Note: the PDK is modified. The flow below ran on IHP SG13G2 with a modified .lib file, in which the cells' delays, pin capacitances and power were randomly rescaled. The results are therefore not those of the original IHP SG13G2. The other PDK files (.lef, .gds, wire RC) are unchanged.

===== src/rtl/mux_2to1.sv =====
// mux_2to1: parameterizable 2:1 word selector.
// mux_out is a purely combinational pick of a_in/b_in. mux_out_q and control_q
// are registered copies for pipelined consumers, and they are the only state
// that clk and rst touch.
module mux_2to1 #(
    parameter int WIDTH = 64
) (
    input  logic             clk,
    input  logic             rst,
    input  logic [WIDTH-1:0] a_in,
    input  logic [WIDTH-1:0] b_in,
    input  logic             control,
    output logic [WIDTH-1:0] mux_out,
    output logic [WIDTH-1:0] mux_out_q,
    output logic             control_q
);

    // Select the word: only a definite 1 on control picks b_in; 0, X or Z fall back to a_in.
    always_comb begin
        // NOTE: mux_out gets a default before the if. Every path then assigns it, so no latch is inferred.
        mux_out = a_in;
        if (control == 1'b1) begin
            mux_out = b_in;
        end
    end

    // Registered copy of the selected word and of control. The reset is synchronous and clears only these outputs.
    always_ff @(posedge clk) begin
        // NOTE: state updates use <= so that every flop samples the values that were present before the edge.
        if (rst) begin
            mux_out_q <= '0;
            control_q <= 1'b0;
        end else begin
            mux_out_q <= mux_out;
            control_q <= control;
        end
    end

endmodule


===== config.mk =====
export PLATFORM = ihp-sg13g2
export DESIGN_NAME = mux_2to1
export DESIGN_NICKNAME = d
export VERILOG_FILES = /design/src/rtl/mux_2to1.sv
export SDC_FILE = /design/constraint.sdc
export NUM_CORES = 1
export LEC_CHECK = 0
export BUFFER_PORTS_ARGS = -buffer_cell sg13g2_buf_2
export CAP_MARGIN = 20
export CORE_ASPECT_RATIO = 1.2
export CORE_UTILIZATION = 42
export CTS_BUF_LIST = sg13g2_buf_8
export CTS_CLUSTER_SIZE = 6
export DETAILED_ROUTE_END_ITERATION = 12
export GPL_TIMING_DRIVEN = 0
export LIB_FILES = /design/modified/sg13g2_stdcell_typ_1p20V_25C.lib
export PLACE_DENSITY = 0.83
export SYNTH_ARGS = -nofsm -noshare
export SYNTH_HDL_FRONTEND = slang
export SYNTH_SLANG_ARGS = --single-unit

===== constraint.sdc =====
create_clock -name clk -period 0.8 [get_ports clk]
set_clock_uncertainty 0.05 [all_clocks]
set_input_delay 0.04 -clock clk [delete_from_list [all_inputs] [get_ports clk]]
set_output_delay 0.04 -clock clk [all_outputs]
set_load 0.005 [all_outputs]

===== ihp-sg13g2_excerpts/config.mk =====
# Some lines of ihp-sg13g2/config.mk
# The design's config.mk overrides what is set with ?=.
export DONT_USE_CELLS += \
sg13g2_lgcp_1 \
sg13g2_sighold \
sg13g2_slgcp_1 \
sg13g2_dfrbp_2
export MIN_ROUTING_LAYER    ?= Metal2
export MAX_ROUTING_LAYER    ?= Metal5

===== ihp-sg13g2_excerpts/tech.lef =====
# Some lines of ihp-sg13g2/lef/sg13g2_tech.lef
LAYER Metal1
  TYPE ROUTING ;
  DIRECTION HORIZONTAL ;
  PITCH 0.42 ;
  WIDTH 0.16 ;
END Metal1
LAYER Metal2
  TYPE ROUTING ;
  DIRECTION VERTICAL ;
  PITCH 0.48 ;
  WIDTH 0.20 ;
END Metal2
LAYER Metal3
  TYPE ROUTING ;
  DIRECTION HORIZONTAL ;
  PITCH 0.42 ;
  WIDTH 0.20 ;
END Metal3
LAYER Metal4
  TYPE ROUTING ;
  DIRECTION VERTICAL ;
  PITCH 0.48 ;
  WIDTH 0.20 ;
END Metal4
LAYER Metal5
  TYPE ROUTING ;
  DIRECTION HORIZONTAL ;
  PITCH 0.42 ;
  WIDTH 0.20 ;
END Metal5
# Some lines of ihp-sg13g2/lef/sg13g2_stdcell.lef
SITE CoreSite
  CLASS CORE ;
  SIZE 0.48 BY 3.78 ;
END CoreSite

===== ihp-sg13g2_excerpts/setRC.tcl =====
# Some lines of ihp-sg13g2/setRC.tcl
# kohm/um and pF/um, for estimates until the routed wires are extracted.
set_layer_rc -layer Metal2 -resistance 2.53519E-03 -capacitance 1.69121E-04
set_layer_rc -layer Metal3 -resistance 1.54329E-03 -capacitance 1.82832E-04
set_layer_rc -layer Metal4 -resistance 6.31424E-04 -capacitance 1.66454E-04
set_layer_rc -layer Metal5 -resistance 6.84051E-04 -capacitance 8.57431E-05
set_wire_rc -signal -resistance 2.07259E-03 -capacitance 1.73072E-04
set_wire_rc -clock -resistance 2.48603E-03 -capacitance 1.44812E-04

===== ihp-sg13g2_excerpts/modified/cells.lib =====
/* modified .lib (not the original values) */
/* Excerpt of the modified library that the flow read. Cells: for some kinds of gate, the type with
   the most instances after synthesis of the first run. Some cells of the worst setup path after
   layout of the first run are included. Some of that path's arcs have their delay table, with only
   the index points near the path's slews and loads. Of an arc's conditions, only those that set its
   delay on the path are kept. The other tables are samples, cut to their first index points.
   Everything else is left out. */
/* /design/modified/sg13g2_stdcell_typ_1p20V_25C.lib (modified) */
library (sg13g2_stdcell_typ_1p20V_25C) {
  delay_model : table_lookup;
  capacitive_load_unit (1,pf);
  leakage_power_unit : "1pW";
  time_unit : "1ns";
  voltage_unit : "1V";
  nom_voltage : 1.2;
  power_lut_template (POWER_7x7ds1) {
    variable_1 : input_transition_time;
    variable_2 : total_output_net_capacitance;
  }
  lu_table_template (TIMING_DELAY_7x7ds1) {
    variable_1 : input_net_transition;
    variable_2 : total_output_net_capacitance;
  }
  power_lut_template (passive_POWER_7x1ds1) {
    variable_1 : input_transition_time;
  }
  cell (sg13g2_buf_16) {
    area : 45.36;
    pin (X) {
      direction : "output";
      function : "A";
      max_capacitance : 4.8;
      timing () {
        related_pin : "A";
        timing_sense : positive_unate;
        timing_type : combinational;
        cell_rise (TIMING_DELAY_7x7ds1) {
          index_1 ("0.0186, 0.0966, 0.174");
          index_2 ("0.001, 0.3744, 0.624");
          values ( \
            "0.0671635, 0.15593, 0.208804", \
            "0.112332, 0.202531, 0.255293", \
            "0.141631, 0.23425, 0.286777" \
          );
        }
      }
    }
    pin (A) {
      direction : "input";
      capacitance : 0.0226764;
    }
  }
  cell (sg13g2_buf_8) {
    area : 23.5872;
    cell_leakage_power : 1177.57;
    pin (X) {
      direction : "output";
      function : "A";
      max_capacitance : 2.4;
    }
    pin (A) {
      direction : "input";
      capacitance : 0.0113925;
    }
  }
  cell (sg13g2_dfrbpq_1) {
    area : 48.9888;
    cell_leakage_power : 1312.03;
    pin (Q) {
      direction : "output";
      function : "IQ";
      max_capacitance : 0.3;
      timing () {
        related_pin : "CLK";
        timing_sense : non_unate;
        timing_type : rising_edge;
        cell_rise (TIMING_DELAY_7x7ds1) {
          index_1 ("0.0186, 0.0966");
          index_2 ("0.001, 0.0234");
          values ( \
            "0.201642, 0.285807", \
            "0.250109, 0.335016" \
          );
        }
      }
    }
    pin (CLK) {
      direction : "input";
      capacitance : 0.00335131;
      internal_power () {
        rise_power (passive_POWER_7x1ds1) {
          index_1 ("0.0186, 0.0966, 0.174");
          values ( \
            "0.0175644, 0.0169502, 0.0169922" \
          );
        }
      }
    }
    pin (D) {
      direction : "input";
      capacitance : 0.00171774;
    }
    pin (RESET_B) {
      direction : "input";
      capacitance : 0.00615486;
    }
    ff (IQ,IQN) {
      clear : "RESET_B'";
      clocked_on : "CLK";
      next_state : "D";
    }
  }
  cell (sg13g2_dlygate4sd3_1) {
    area : 16.3296;
    pin (X) {
      direction : "output";
      function : "A";
      max_capacitance : 0.3;
      timing () {
        related_pin : "A";
        timing_sense : positive_unate;
        timing_type : combinational;
        cell_fall (TIMING_DELAY_7x7ds1) {
          index_1 ("0.0186, 0.0966");
          index_2 ("0.001, 0.0234");
          values ( \
            "0.430716, 0.524462", \
            "0.48249, 0.576208" \
          );
        }
      }
    }
    pin (A) {
      direction : "input";
      capacitance : 0.00199733;
    }
  }
  cell (sg13g2_mux2_2) {
    area : 19.9584;
    cell_leakage_power : 414.451;
    pin (X) {
      direction : "output";
      function : "(!S*A0)+(S*A1)";
      max_capacitance : 0.6;
      timing () {
        related_pin : "S";
        timing_sense : negative_unate;
        timing_type : combinational;
        when : "(A0 * !A1)";
        cell_fall (TIMING_DELAY_7x7ds1) {
          index_1 ("0.0186, 0.0966");
          index_2 ("0.001, 0.0468, 0.078");
          values ( \
            "0.134366, 0.200385, 0.232336", \
            "0.162386, 0.228617, 0.260403" \
          );
        }
      }
      internal_power () {
        related_pin : "S";
        rise_power (POWER_7x7ds1) {
          index_1 ("0.0186, 0.0966, 0.174");
          index_2 ("0.001, 0.0468, 0.078");
          values ( \
            "0.0118058, 0.012515, 0.0125939", \
            "0.0117758, 0.0124349, 0.0124965", \
            "0.0118298, 0.0122876, 0.0123878" \
          );
        }
      }
    }
    pin (A0) {
      direction : "input";
      capacitance : 0.00288296;
    }
    pin (A1) {
      direction : "input";
      capacitance : 0.00299028;
    }
    pin (S) {
      direction : "input";
      capacitance : 0.00524387;
    }
  }
  cell (sg13g2_nor2b_1) {
    area : 9.072;
    cell_leakage_power : 208.413;
    pin (Y) {
      direction : "output";
      function : "!(A+!B_N)";
      max_capacitance : 0.3;
      timing () {
        related_pin : "B_N";
        timing_sense : positive_unate;
        timing_type : combinational;
        cell_fall (TIMING_DELAY_7x7ds1) {
          index_1 ("0.0186, 0.0966");
          index_2 ("0.001, 0.0234, 0.039");
          values ( \
            "0.0406608, 0.0779141, 0.102061", \
            "0.0637034, 0.101772, 0.125973" \
          );
        }
      }
      internal_power () {
        related_pin : "B_N";
        rise_power (POWER_7x7ds1) {
          index_1 ("0.0186, 0.0966, 0.174");
          index_2 ("0.001, 0.0234");
          values ( \
            "0.00571925, 0.00593849", \
            "0.00558866, 0.00586928", \
            "0.00554494, 0.0058027" \
          );
        }
      }
    }
    pin (A) {
      direction : "input";
      capacitance : 0.00315736;
    }
    pin (B_N) {
      direction : "input";
      capacitance : 0.0024472;
    }
  }
  cell (sg13g2_tiehi) {
    area : 7.2576;
    cell_leakage_power : 152.133;
    pin (L_HI) {
      direction : "output";
      function : "1";
    }
  }
}

(results with the modified .lib)
-- Word-level counts from Yosys, hierarchy flattened
Index checks and enable logic that the tools add are counted.
- word-level logic and storage cells: 3
- register bits after elaboration: 65
- multiplexer cells: 1
- operator list (operator ; count):
    2-to-1 mux 64 bit ; 1

-- Depth between registers and ports, before layout
Gate-level depths: netlist of the first run.
- word-level depth: 1
- gate-level depth with buffers: 4
- gate-level depth less buffers: 2

-- Worst setup path before layout of the first run
Ideal clock, no wire load.
- kind: input-to-reg
- start: input control
- end: register mux_out_q[22]
- library setup time: 0.155 ns
- path slack: 0.173 ns
- arrival: 0.422 ns
- stages: 4
- path buffers: 2
- path through: buf_16 > buf_8 > mux2_2 > nor2b_1
- longest elaborated chain between the ends: 1
- RTL lines (element ; RTL line ; text):
    start, declared ; 12 ; input logic control,
    2-to-1 mux 64 bit ; 22 ; if (control == 1'b1) begin
    named net mux_out[22] ; 13 ; output logic [WIDTH-1:0] mux_out,
    end signal, assigned ; 34 ; mux_out_q <= mux_out;
    end, declared ; 14 ; output logic [WIDTH-1:0] mux_out_q,
The timed path passes the listed nets, and every way through them passes these cells.
A chain may end at the register's enable or synchronous reset.

-- Worst setup path in the final report of the first run
- start: input control
- end: register mux_out_q[63]
- longest elaborated chain between the ends: 1
- RTL lines (element ; RTL line):
    2-to-1 mux 64 bit ; 22
No other way between the ends.

-- The excerpt's cells in the synthesized netlist of the first run
- cells by type (library cell ; count ; total area (um^2)):
    dfrbpq_1 ; 65 ; 3184.3
    nor2b_1 ; 65 ; 589.7
    mux2_2 ; 45 ; 898.1
    buf_8 ; 6 ; 141.5
    buf_16 ; 1 ; 45.4
    tiehi ; 1 ; 7.3
    other types (3) ; 26 ; 401.0
    all cells ; 209 ; 5267.2

-- Worst setup path after layout of the first run, arc by arc
Extracted parasitics: loads include the wires, and delays are computed at the effective capacitance, not at the whole load.
- kind: input-to-reg
- arrival at the input port: 0.0400 ns
- arc by arc (library cell ; timing arc ; transitions ; input wire delay (ns) ; input transition (ns) ; fanout ; load (pF) ; cell delay (ns)):
    buf_16 ; A -> X ; rise -> rise ; 0.0006 ; 0.0012 ; 3 ; 0.0506 ; 0.0687
    buf_16 ; A -> X ; rise -> rise ; 0.0006 ; 0.0301 ; 8 ; 0.0994 ; 0.0963
    mux2_2 ; S -> X ; rise -> fall ; 0.0028 ; 0.0453 ; 2 ; 0.0139 ; 0.1624
    dlygate4sd3_1 ; A -> X ; fall -> fall ; 0.0002 ; 0.0428 ; 1 ; 0.0066 ; 0.4700
    nor2b_1 ; B_N -> Y ; fall -> fall ; 0.0001 ; 0.0560 ; 1 ; 0.0030 ; 0.0551
- arrival: 0.8968 ns
- data required time: 0.9070 ns
- path slack: 0.0102 ns

(results with the modified .lib)
==> results of run 1 <==
cells by family after synthesis:
| logic type | after synthesis |
|---|---|
| DFF | 65 |
| and+or+nand+nor | 65 |
| other | 1 |
| buffers and inverters | 14 |
| muxes | 64 |
cells in the final DEF, fill, tap and decap left out:
cell and n:
sg13g2_tiehi 65, sg13g2_mux2_2 45, sg13g2_buf_1 10, sg13g2_buf_8 26
sg13g2_mux2_1 19, sg13g2_dlygate4sd3_1 11, sg13g2_dfrbpq_1 65, sg13g2_buf_2 263
sg13g2_inv_1 15, sg13g2_nor2b_1 65, sg13g2_buf_16 3
area by class of cell:
type / instances / share of cell area
tie: 65 / 0.05266
sequential: 65 / 0.3555
timing repair buffer: 282 / 0.3038
multi-input combinational: 129 / 0.2046
buffer: 14 / 0.02957
clock inverter: 15 / 0.009115
clock buffer: 17 / 0.04476
metrics by stage:
step                      TNS, ns  power (mW)  instance area (sq um)
after floorplan                 0       7.953                   5732
after global placement          0       8.639                   8063
after detailed placement   -45.86       8.692                   8165
after CTS                       0       11.76                   8862
after global routing            0       12.03                   8958
final                           0       11.73                   8958
path summary, 6_finish.rpt:
| kind | from | to | slack, ns | cells past startpoint |
|---|---|---|---|---|
| setup / recovery | control | mux_out_q[63] | 0.01 | 5 |
| hold / removal | b_in[23] | mux_out_q[23] | -0.06 | 3 |
sequential cells by signal, summed over array words and instances, names as in the netlist:
name and count:
control_q 1, mux_out_q 64
per-layer routing:
metal / vias to the layer above / global-route usage
Metal5: - / 0
Metal1: 1427 / -
Metal4: 0 / 0
Metal2: 1167 / 0.2816
Metal3: 38 / 0.1359
power by group through the flow:
stage	logic, mW	clock network [mW]	registers (mW)
finish	1.36	3.02	7.35
global route	1.45	3.21	7.36
CTS	1.33	3.07	7.35
detailed placement	1.26	0	7.43
global placement	1.22	0	7.42
floorplan	0.525	0	7.43
timing repair:
action	in CTS	in global routing
hold buffers	8	3
endpoints found under the setup margin	83	32
hold endpoints to repair	65	58
cloned	0	0
resized for setup	16	4
==> impl_summary.md, run 1 <==
Timing
The relative slew slack is 0.9110. The number of max-fanout violations in the final report is 1. Across all setup checks in the final design, the least slack found is a little over 0.01 ns. The worst-margin pin slew is 0.2233 ns. Hold timing on the final database bottoms out at a slack of -0.06161 ns. Dividing the final minimum period by the clock period gives 0.9873. The final period demand of the worst path is 0.7899 ns. The final hold violation count is 55.

The total count of max-transition violations in the final report is 0. Static timing analysis puts the maximum clock frequency at 1.266 GHz. Setup repair after global routing left no endpoint under its margin. The final setup violation count is 0.

Final layout
In the final layout, the share of cells above drive strength 1 is 0.5741. The number of antenna diodes in the final layout is 0. For this run, the share of the core covered by cells in the final layout is 0.7277. The filler cells instantiated in the layout total roughly 540. The combined area of the multi-input logic cells is between 0.0015 and 0.002 sq mm.

The area added between synthesis and finish is 70.07%. The layout net count is 705. The sequential cells in the finished layout cover a total of 0.003184 sq mm. The count of cells in the finished layout, fillers not included, comes to 587.

Critical path
Among all stages on the critical path, the largest delay is contributed by sg13g2_dlygate4sd3_1. The worst setup path is launched from an input port. The most numerous cell type found on the critical path is sg13g2_buf_16. The signal on the critical path passes through buf_16 > buf_16 > mux2_2 > dlygate4sd3_1 > nor2b_1.

The kind of critical path is in2reg. Together, buffers and inverters on the worst path number 3. The worst setup path is captured at a register. For the worst setup path, the data required time is 0.91 ns. The stage delay of the slowest cell on the critical path is roughly 0.47 ns. Of all nets on the critical path, the largest fanout is 8. At the worst endpoint, the arrival time is approximately 0.9 ns.

Among cell families on the critical path, the largest total delay comes from buffers and inverters.

Global routing
The number of antenna violations at the first check in global routing is 0. For this run, the total global-route usage over all layers was measured as 0.09876. The pin count of the biggest net entering global routing is 17. For this run the aggregate overflow at the end of global routing stands at 0.

The via count of the first global-routing pass came to between 2000 and 3000. The global-route wire length before repair is approximately 23000 um.

Synth
The multiplexer fraction of the synthesized cell area is 0.2360. For this run, the register share of the synthesized area comes to 0.6045. The number of different library cells used by synthesis comes to 9. The mean cell area of the mapped netlist is 25.20 sq um. The commonest register cell after synthesis is sg13g2_dfrbpq_1. The fraction of the mapped netlist area in simple logic gates is 0.1120. Summing every instance area after synthesis gives approximately 0.0053 sq mm. Of all cell types, the one taking the most synthesized area is sg13g2_dfrbpq_1.

The largest family of logic cells by synthesized area is multiplexers. The fraction of the mapped netlist area in compound gates came to 0. For this run, the number of Yosys warnings is 1.

In the synthesized netlist, the cells that appear most often are 65 x sg13g2_dfrbpq_1, 65 x sg13g2_nor2b_1, 45 x sg13g2_mux2_2, 19 x sg13g2_mux2_1, 6 x sg13g2_buf_8. Of the post-synthesis cell area, the dominant cell type holds 0.6045. Ranked by total cell area, the synthesized netlist is headed by sg13g2_dfrbpq_1 60%, sg13g2_mux2_2 17%, sg13g2_nor2b_1 11%, sg13g2_mux2_1 6.5%, sg13g2_buf_8 2.7%. The post-synthesis instance total is 209.

The total of flip-flops plus latches after synthesis is 65. Of the total synthesized cell area, the portion taken by XOR and XNOR cells is 0.

Clock network
The clock net sink count is 65. The library cell used as clock root buffer is sg13g2_buf_8. The clock transition time at the flip-flop clock pins of the worst setup and hold paths is 0.04 ns. The number of buffers inserted during clock tree synthesis is 17. The CTS tree is built. In this run the deepest clock path goes through 2 buffers. The setup fix buffers added after clock tree synthesis is 0. CTS built an H-tree with a depth of 4.

Floorplanning
The overall die height is ~160 um. The floorplan step set the die width to 137.2 um. The die covers 0.02164 sq mm.

The total area inside the core boundary comes to 0.01231 sq mm. The count of inserted tapcells is 0. The initial utilization of the core area, before any placement, comes to 0.4279.

In this run the count of I/O pins placed on the die edge is 260. The number of rows in the core area is 32.

Detailed routing
Detailed routing inserted a total of 2632 vias. The final routed DRC violation total is 0. Dividing the detail-routed via count by the number of cells gives 4.484. The Metal4 routed wirelength is around 250 um. The detailed router put a total of between 9000 and 10000 um of wire on Metal2. The routed length per placed instance is 27.18 um. The initial detailed-routing violation count is about 160. The length of routed Metal3 wiring is 6005 um. In this run the remaining antenna-violating nets after routing total 0. The first-pass iteration count of the detailed router is 4.

The highest layer used for signal routing is Metal4. After detailed routing, the total wire length is 15950 um.

Run status
The checks that failed: negative hold slack, max-fanout violations. The run finished, with violations left.

Placed design
Detailed placement ended at an HPWL of 13700 um. The congestion estimate from routability-driven global placement came to 0.6167. At the placement stage, the worst setup path has a slack of -0.6423 ns. Input and output buffers added on the ports amount to 257. The total placed cells including tap cells is 544.

Power
The combinational share of power is 0.116. The part of the power in the clock network is 0.257. For this design the static power due to leakage is approximately 670 nW. In this run the power spent charging and discharging nets is between 1.5 and 2 mW. Of the total power, the share spent switching nets is 0.1371. The worst-case IR drop observed on VDD is 13890 uV. The internal cell power is 10.12 mW. Power spread over the standard cell area amounts to 1310 mW/mm^2. The sequential cell fraction of total power is 0.627.

Min path
The type of the worst min-delay path is in2reg.

Job
The number of maximum-capacitance constraint violations is 0.
No activity file was read; power rests on OpenSTA's default activity.
==> run 2, diff against run 1 <==
--- a/config.mk
+++ b/config.mk
@@ -15,6 +15,7 @@
 export GPL_TIMING_DRIVEN = 0
 export LIB_FILES = /design/modified/sg13g2_stdcell_typ_1p20V_25C.lib
 export PLACE_DENSITY = 0.83
+export SLEW_MARGIN = 20
 export SYNTH_ARGS = -nofsm -noshare
 export SYNTH_HDL_FRONTEND = slang
 export SYNTH_SLANG_ARGS = --single-unit
==> constraint.sdc (replaced) <==
create_clock -name clk -period 0.8 [get_ports clk]
set_clock_uncertainty 0.05 [all_clocks]
set_input_delay 0.08 -clock clk [delete_from_list [all_inputs] [get_ports clk]]
set_output_delay 0.08 -clock clk [all_outputs]
set_load 0.005 [all_outputs]
(results with the modified .lib)
==> run 2 against run 1 <==
Against the previous run:
- the run ends with negative hold slack, max-fanout violations, negative setup slack unresolved
- via count grew 1.1%
- critical path depth rose by 1
- non-clock buffer count up 18
- highest routed layer unchanged
==> impl_summary.md, run 2 (synthesized netlist as in run 1, its figures left out) <==
Critical path
The worst path arrival time is 0.70 ns. The category of the worst setup path launch point is an input port. Traced cell by cell, the critical path runs through buf_16 > buf_16 > buf_16 > buf_16 > mux2_2 > buf_8.

The kind of critical path is in2out. The standard cell with the maximum stage delay on the critical path is sg13g2_mux2_2. The number of buffers and inverters on the critical path is 5. STA puts the critical path data required time at 0.67 ns. Among the stages of the critical path, the cell type that occurs most often is sg13g2_buf_16.

The nature of the critical path endpoint is an output port. The largest delay contributor family on the critical path is buffers and inverters. The largest fanout on the critical path is 8. The stage delay of the slowest cell on the critical path is 0.17 ns.

Final layout
The proportion of layout cells with a drive suffix above 1 is 0.5603. The final antenna diode count is 0. The largest registers in the layout are mux_out_q (64), control_q (1). mux_out_q holds more flip-flops than any other register. The most common cell after layout, fill and taps aside is sg13g2_buf_2. The area added between synthesis and finish is 75.47%. The register with the most flip-flops in the layout has 64 of them. In the layout the commonest cells are 262 x sg13g2_buf_2, 65 x sg13g2_nor2b_1, 65 x sg13g2_dfrbpq_1, 65 x sg13g2_tiehi, 45 x sg13g2_mux2_2. The layout net count is 723. Once layout is complete, the utilization of the core stands at 0.7509.

Global routing
In the global route stage, overall resource usage came out at 0.1006. Global routing finished with a remaining overflow of 0. The pin count of the biggest net entering global routing is 17. The via count of the first global-routing pass is 2946. The number of antenna violations at the first check in global routing is 0.

The first global-routing pass estimated 23160 um of wire.

Clock network
The clock transition time at the flip-flop clock pins of the worst setup and hold paths is ~0.04 ns. The number of buffers inserted for hold repair after clock tree synthesis is 6. TritonCTS built the clock tree.

The number of buffers on the longest clock path is 2. Clock tree synthesis found a total of 65 sinks. In this run, CTS created clock tree buffers numbering 17. The tree is rooted in a sg13g2_buf_8.

The number of levels the H-tree was split into is 4.

Placed design
Port buffering added 257 buffers. The congestion estimate from routability-driven global placement came to roughly 0.62. OpenSTA, run right after detailed placement, puts the worst setup slack at -0.6823 ns. Detailed placement ended at an HPWL of approximately 14000 um.

Detailed routing
The first-pass iteration count of the detailed router is 4. In the routed design, unresolved DRC markers number 0. The ratio of routed vias to standard cells is 4.398. Wires add up to 16280 um. The via count is 2661.

The number of routed nets with antenna violations is 0. After detailed routing, the average wire length per cell comes to 26.92 um. The detailed router finished its first iteration with 152 violations.

Timing
Setup repair after global routing could not meet its margin everywhere. Measured against its own limit, the worst slew margin works out to 0.9217. Of the available clock period, the critical path in the final layout requires 1.032. The final period demand of the worst path is 0.8255 ns.

The worst-margin pin slew is 0.1964 ns. The worst hold slack is -0.02096 ns. The final hold violation count is 41. The number of max-fanout violations in the final report is 1.

The total count of max-transition violations in the final report is 0. The final worst setup slack is -0.02552 ns. Setup violations remaining at the end of the flow were counted as 30. The highest attainable clock frequency is around 1.2 GHz.

Min path
The launch point of the worst hold path is b_in[23]. The worst hold path passes through 3 cells. For hold timing, the worst endpoint is mux_out_q[23]. The type of the worst min-delay path is in2reg.

Power
The internal cell power is 10.18 mW. The share of total power dissipated in sequential elements is 0.622. After layout, the design draws a total of 11.82 mW. The ratio of total power to cell area is 1279 mW/mm^2.

Across the VDD grid, the largest voltage drop is 11330 uV. The share of total power dissipated in the clock network is 0.256. The leakage power is roughly 630 nW. The combinational share of power is 0.122. In this run the power spent charging and discharging nets is 1.634 mW. Of the total power, the share spent switching nets is 0.1383.

Floorplanning
The floorplan step defined a die boundary enclosing 0.02164 sq mm. The initialized floorplan defines 32 standard-cell rows. The overall die height is between 150 and 200 um. The core outline area is 0.01231 sq mm. The initial utilization of the core area, before any placement, comes to 0.4279. The number of I/O pins is 260.

The design received a total of 0 well taps at floorplan. The die is 137.2 um wide.

Run status
The checks that failed: negative hold slack, max-fanout violations, negative setup slack. The flow ran to the end, but the final reports show violations.

Job
The tool flagged a number of max-cap violations equal to 0.
## run 2: cell types whose count changed in the layout (fill, tap and decap cells not counted), sizes merged
cell / before / now
buf: 302 / 325
dlygate4sd3: 11 / 6
## run 2: worst max-delay path by stage
| stage | start | endpoint | slack, ns | cells past startpoint |
|---|---|---|---|---|
| after floorplan | control | mux_out_q[22] | 0.13 | 4 |
| after global placement | rst | mux_out_q[35] | 0.02 | 3 |
| after detailed placement | control | mux_out_q[38] | -0.68 | 6 |
| after CTS | control | mux_out[50] | -0.03 | 6 |
| after global routing | control | mux_out[58] | -0.05 | 6 |
| final | control | mux_out[58] | -0.03 | 6 |
## run 2: tightest hold or removal path: cells and delay by family
kind	cells	cell delay, ns
muxes	1	0.10
and+or+nand+nor	1	0.05
buffers and inverters	1	0.07
## run 2: through the flow
| step | cells | area (sq um) | TNS [ns] |
|---|---|---|---|
| after floorplan | 273 | 5732 | 0 |
| after global placement | 530 | 8063 | 0 |
| after detailed placement | 544 | 8165 | -52.86 |
| after CTS | 594 | 9119 | -0.6007 |
| after global routing | 605 | 9243 | -1.758 |
| final | 605 | 9243 | -0.3265 |
## run 2: power groups by stage
stage	registers (mW)	clock network [mW]	logic (mW)
2_1_floorplan	7.43	0	0.525
3_3_place_gp	7.42	0	1.22
3_5_place_dp	7.43	0	1.26
4_1_cts	7.35	3.07	1.40
5_1_grt	7.36	3.22	1.54
6_report	7.35	3.02	1.44
## run 2: what timing repair did
action                                 in CTS  in global routing
setup buffers                              12                 11
endpoints found under the hold margin      57                 46
pin swaps                                   0                  0
setup endpoints to repair                  99                105
gates resized for setup                    27                  6
cloned                                      0                  0
## run 2: final cells by class
type	count	area, sq um
multi-input combinational	129	1833
buffer	14	330.2
fill	514	3066
timing repair buffer	300	2941
tie	65	471.7
sequential	65	3184
clock inverter	15	81.65
clock buffer	17	401.0
## run 2: metal layers
layer,global-route usage,wire [um]
Metal2,0.2906,9860
Metal3,0.1359,6147
Metal4,0,276
Metal5,0,0
==> run 3, diff against run 2 <==
==> config.mk (replaced) <==
export PLATFORM = ihp-sg13g2
export DESIGN_NAME = mux_2to1
export DESIGN_NICKNAME = d
export VERILOG_FILES = /design/src/rtl/mux_2to1.sv
export SDC_FILE = /design/constraint.sdc
export NUM_CORES = 1
export LEC_CHECK = 0
export ABC_AREA = 1
export BUFFER_PORTS_ARGS = -buffer_cell sg13g2_buf_2
export CAP_MARGIN = 20
export CORE_ASPECT_RATIO = 1.2
export CORE_UTILIZATION = 45
export CTS_BUF_LIST = sg13g2_buf_8
export CTS_CLUSTER_SIZE = 6
export DETAILED_ROUTE_END_ITERATION = 12
export GPL_TIMING_DRIVEN = 0
export LIB_FILES = /design/modified/sg13g2_stdcell_typ_1p20V_25C.lib
export PLACE_DENSITY = 0.82
export SLEW_MARGIN = 30
export SYNTH_ARGS = -nofsm -noshare
export SYNTH_HDL_FRONTEND = slang
export SYNTH_SLANG_ARGS = --single-unit
(results with the modified .lib)
==> run 3 against run 2 <==
Against the previous run:
- the run still ends with negative hold slack, max-fanout violations, negative setup slack unresolved
- sequential power hardly changed
- synthesized cell count rose by 65%
- setup slack lost 0.048 ns
- fmax decreased by 5.4%
- final area grew 25%
- critical path type unchanged
- largest power group unchanged
==> impl_summary.md, run 3 <==
Final layout
In the layout the commonest cells are 266 x sg13g2_buf_2, 148 x sg13g2_nor2_2, 100 x sg13g2_buf_1. Fill cells in the final layout number 599. The most common cell after layout, fill and taps aside is sg13g2_buf_2.

The register ranked first by flip-flop count is mux_out_q. The repair_antennas step left the layout with diodes totalling 0. From synthesis to final layout, the design area changed by 72.37%.

The register with the most flip-flops in the layout has 64 of them. The largest registers in the layout are mux_out_q (64), control_q (1). The proportion of layout cells with a drive suffix above 1 is 0.6395. The core occupancy in the finished layout is 0.7895. At the end of the flow, the number of nets in the layout was ~940.

Run status
The final reports fail on negative hold slack, max-fanout violations, negative setup slack. The flow ran to the end, but the final reports show violations.

Power
Of the total power, combinational logic draws 0.157. The internal cell power is between 10 and 15 mW. Total power for the finished layout comes to 12.38 mW. The share of total power dissipated in the clock network is 0.249. The leakage power is 678.5 nW. Power spread over the standard cell area amounts to 1069 mW/mm^2.

IR analysis of the VDD net gives a maximum drop of 34360 uV. The net switching power figure is 2.008 mW. The sequential cell fraction of total power is 0.595. Of the total power, the share spent switching nets is 0.1622.

Timing
The final hold violation count is 53. The relative slew slack is 0.8814. Setup repair after global routing could not meet its margin everywhere. The final sum of negative setup slack is -2.722 ns.

The worst hold slack is -0.09925 ns. The routed design could run at a clock period as short as 0.8730 ns. For the pin with the worst max-slew slack, the measured transition is 0.2974 ns. The number of max-fanout violations in the final report is 1. The total count of max-transition violations in the final report is 0. Derived from the worst setup path, the maximum achievable clock frequency is approximately 1.1 GHz. Across all setup checks in the final design, the least slack found is -0.07304 ns. The portion of the clock cycle consumed by the worst path in the final layout is 1.091.

The final setup violation count is 50.

Global routing
The total global routing overflow is 0. Entering global routing, the biggest net connects 17 pins. The number of antenna violations at the first check in global routing came to 0. The via count of the first global-routing pass was slightly below 4000.

The first global-routing pass estimated ~30000 um of wire. The global-route total usage across every layer is 0.1122.

Synth
The commonest cells after synthesis are 109 x sg13g2_nor2_2, 84 x sg13g2_nor2_1, 65 x sg13g2_dfrbpq_1, 60 x sg13g2_nor3_2, 13 x sg13g2_buf_16. Synthesis inferred 65 register bits. Of the synthesized area, sequential elements account for 0.4739. The post-synthesis instance total is 345.

The most frequently used cell type in the post-synthesis netlist is sg13g2_nor2_2. For this run, the number of Yosys warnings is 1. By area the synthesized netlist is led by sg13g2_dfrbpq_1 47%, sg13g2_nor2_2 18%, sg13g2_nor3_2 15%, sg13g2_nor2_1 9.1%, sg13g2_buf_16 8.8%.

Averaged over all synthesized cells, the footprint is between 15 and 20 sq um. The post-synthesis cell type count is 11. Of all cell types, the one taking the most synthesized area is sg13g2_dfrbpq_1. The summed instance area of the synthesized netlist is 0.006719 sq mm.

The commonest register cell after synthesis is sg13g2_dfrbpq_1. The share of synthesized area in the top cell type comes to 0.4739.

Critical path
The most critical setup path has its startpoint at control. The kind of critical path is in2out. The largest fanout on the critical path is 8.

The most numerous cell on the critical path is sg13g2_buf_16. The stage delay of the slowest cell on the critical path is 0.11 ns. The standard cell with the maximum stage delay on the critical path is sg13g2_buf_16. The signal on the critical path passes through buf_16 > buf_16 > buf_16 > buf_16 > buf_16 > nor2_2 > nor2_2 > buf_8. The nature of the critical path endpoint is an output port. Data arrives at the worst endpoint at 0.74 ns. The worst setup path is launched from an input port. The required time reported for the critical path endpoint is roughly 0.67 ns.

Floorplanning
The region available for standard cell placement spans 0.01467 sq mm. The number of I/O pins is 260. In this run the core area contains 35 standard-cell rows. The die covers about 0.025 sq mm.

The width of the die is 146.5 um. The flow inserted 0 tap cells. The overall die height is 168.9 um. For this configuration, the core starts out at a cell density of 0.4580.

Clock network
The number of buffers on the longest clock path is 2. The clock transition time at the flip-flop clock pins of the worst setup and hold paths is 0.04 ns. Clock tree synthesis selected as its root buffer the cell sg13g2_buf_8. The H-tree generated during clock tree synthesis spans 4 levels.

The clock net sink count is 65. The CTS tree is built. The number of clock buffers added by TritonCTS is 17.

Detailed routing
The Metal4 routed wirelength is 935 um. The total length of routed wires is 21380 um. The first-pass iteration count of the detailed router is 4.

After detailed routing, the average wire length per cell comes to 26.05 um. The number of routed nets with antenna violations is 0. In the routed layout, each cell is associated on average with a via count of approximately 4.8. The initial detailed-routing violation count is 247. The via count is 3946. The length of routed Metal3 wiring is ~7600 um. For this block, wires on Metal2 add up to between 10000 and 15000 um. After detailed routing, the number of remaining DRC violations is 0.

Min path
The launch point of the worst hold path is b_in[53]. The type of the worst min-delay path is in2reg.

Job
The number of maximum-capacitance constraint violations is 0.

Placed design
The number of port buffers is 258. At the end of routability-driven placement, the weighted congestion stood at between 0.5 and 0.6. The HPWL after detailed placement is ~16000 um.

The worst setup slack before clock tree synthesis is -1.127 ns.
run 3: changes by cell type in the layout (fill, tap and decap cells not counted), moves of 5 or more:
| cell | change |
|---|---|
| sg13g2_mux2_2 | -45 |
| sg13g2_nor3_2 | +60 |
| sg13g2_nor2_2 | +148 |
| sg13g2_mux2_1 | -19 |
| sg13g2_buf_1 | +69 |
| sg13g2_buf_4 | +5 |
| sg13g2_buf_16 | +16 |
| sg13g2_nor2_1 | +45 |
| sg13g2_nor2b_1 | -65 |
run 3: logic make-up after synthesis:
| family | Yosys count | share of synthesized area |
|---|---|---|
| other | 1 | 0.001080 |
| buffers and inverters | 22 | 0.1064 |
| and+or+nand+nor | 257 | 0.4186 |
| DFF | 65 | 0.4739 |
run 3: cell type report:
cell class / count / area, sq um / share of cell area
Inverter: 1 / 18.14 / 0.001567
Timing Repair Buffer: 380 / 3767 / 0.3252
Multi-Input combinational cell: 257 / 2954 / 0.2551
Tie cell: 65 / 471.7 / 0.04073
Clock buffer: 17 / 401.0 / 0.03462
Buffer: 21 / 704.0 / 0.06079
Sequential cell: 65 / 3184 / 0.2749
Clock inverter: 15 / 81.65 / 0.007050
run 3: power by group through the flow:
| stage | Combinational [mW] | Sequential [mW] | Clock, mW |
|---|---|---|---|
| CTS | 1.86 | 7.36 | 3.11 |
| global route | 2.05 | 7.37 | 3.29 |
| finish | 1.94 | 7.36 | 3.08 |
| floorplan | 0.738 | 7.43 | 0 |
| detailed placement | 1.59 | 7.43 | 0 |
| global placement | 1.50 | 7.43 | 0 |
run 3: metal layers:
metal / part of all wire / vias up / global-route usage
Metal1: - / 2027 / -
Metal4: 0.044 / 0 / 0.006169
Metal5: 0 / - / 0
Metal3: 0.35 / 111 / 0.1435
Metal2: 0.60 / 1808 / 0.3225
run 3: repair_timing:
item                       in CTS  in global routing
hold endpoints to repair       64                 61
resized for setup              74                 30
setup buffers                  90                 16
pin swaps                      83                 41
hold buffers                    1                  1
setup endpoints to repair     127                129
run 3: metrics by stage:
step | instances | instance area [sq um]
6_report | 821 | 11580
5_1_grt | 821 | 11580
4_1_cts | 808 | 11400
3_5_place_dp | 688 | 9676
3_3_place_gp | 667 | 9524
2_1_floorplan | 409 | 7183
run 3: final timing paths:
| kind | endpoint | slack, ns | cells after the start |
|---|---|---|---|
| setup / recovery | mux_out[59] | -0.07 | 8 |
| hold / removal | mux_out_q[53] | -0.1 | 3 |
run 3: critical path: cells and delay by family:
kind,cells,cell delay (ns)
simple gates,2,0.09
buf+inv,6,0.58
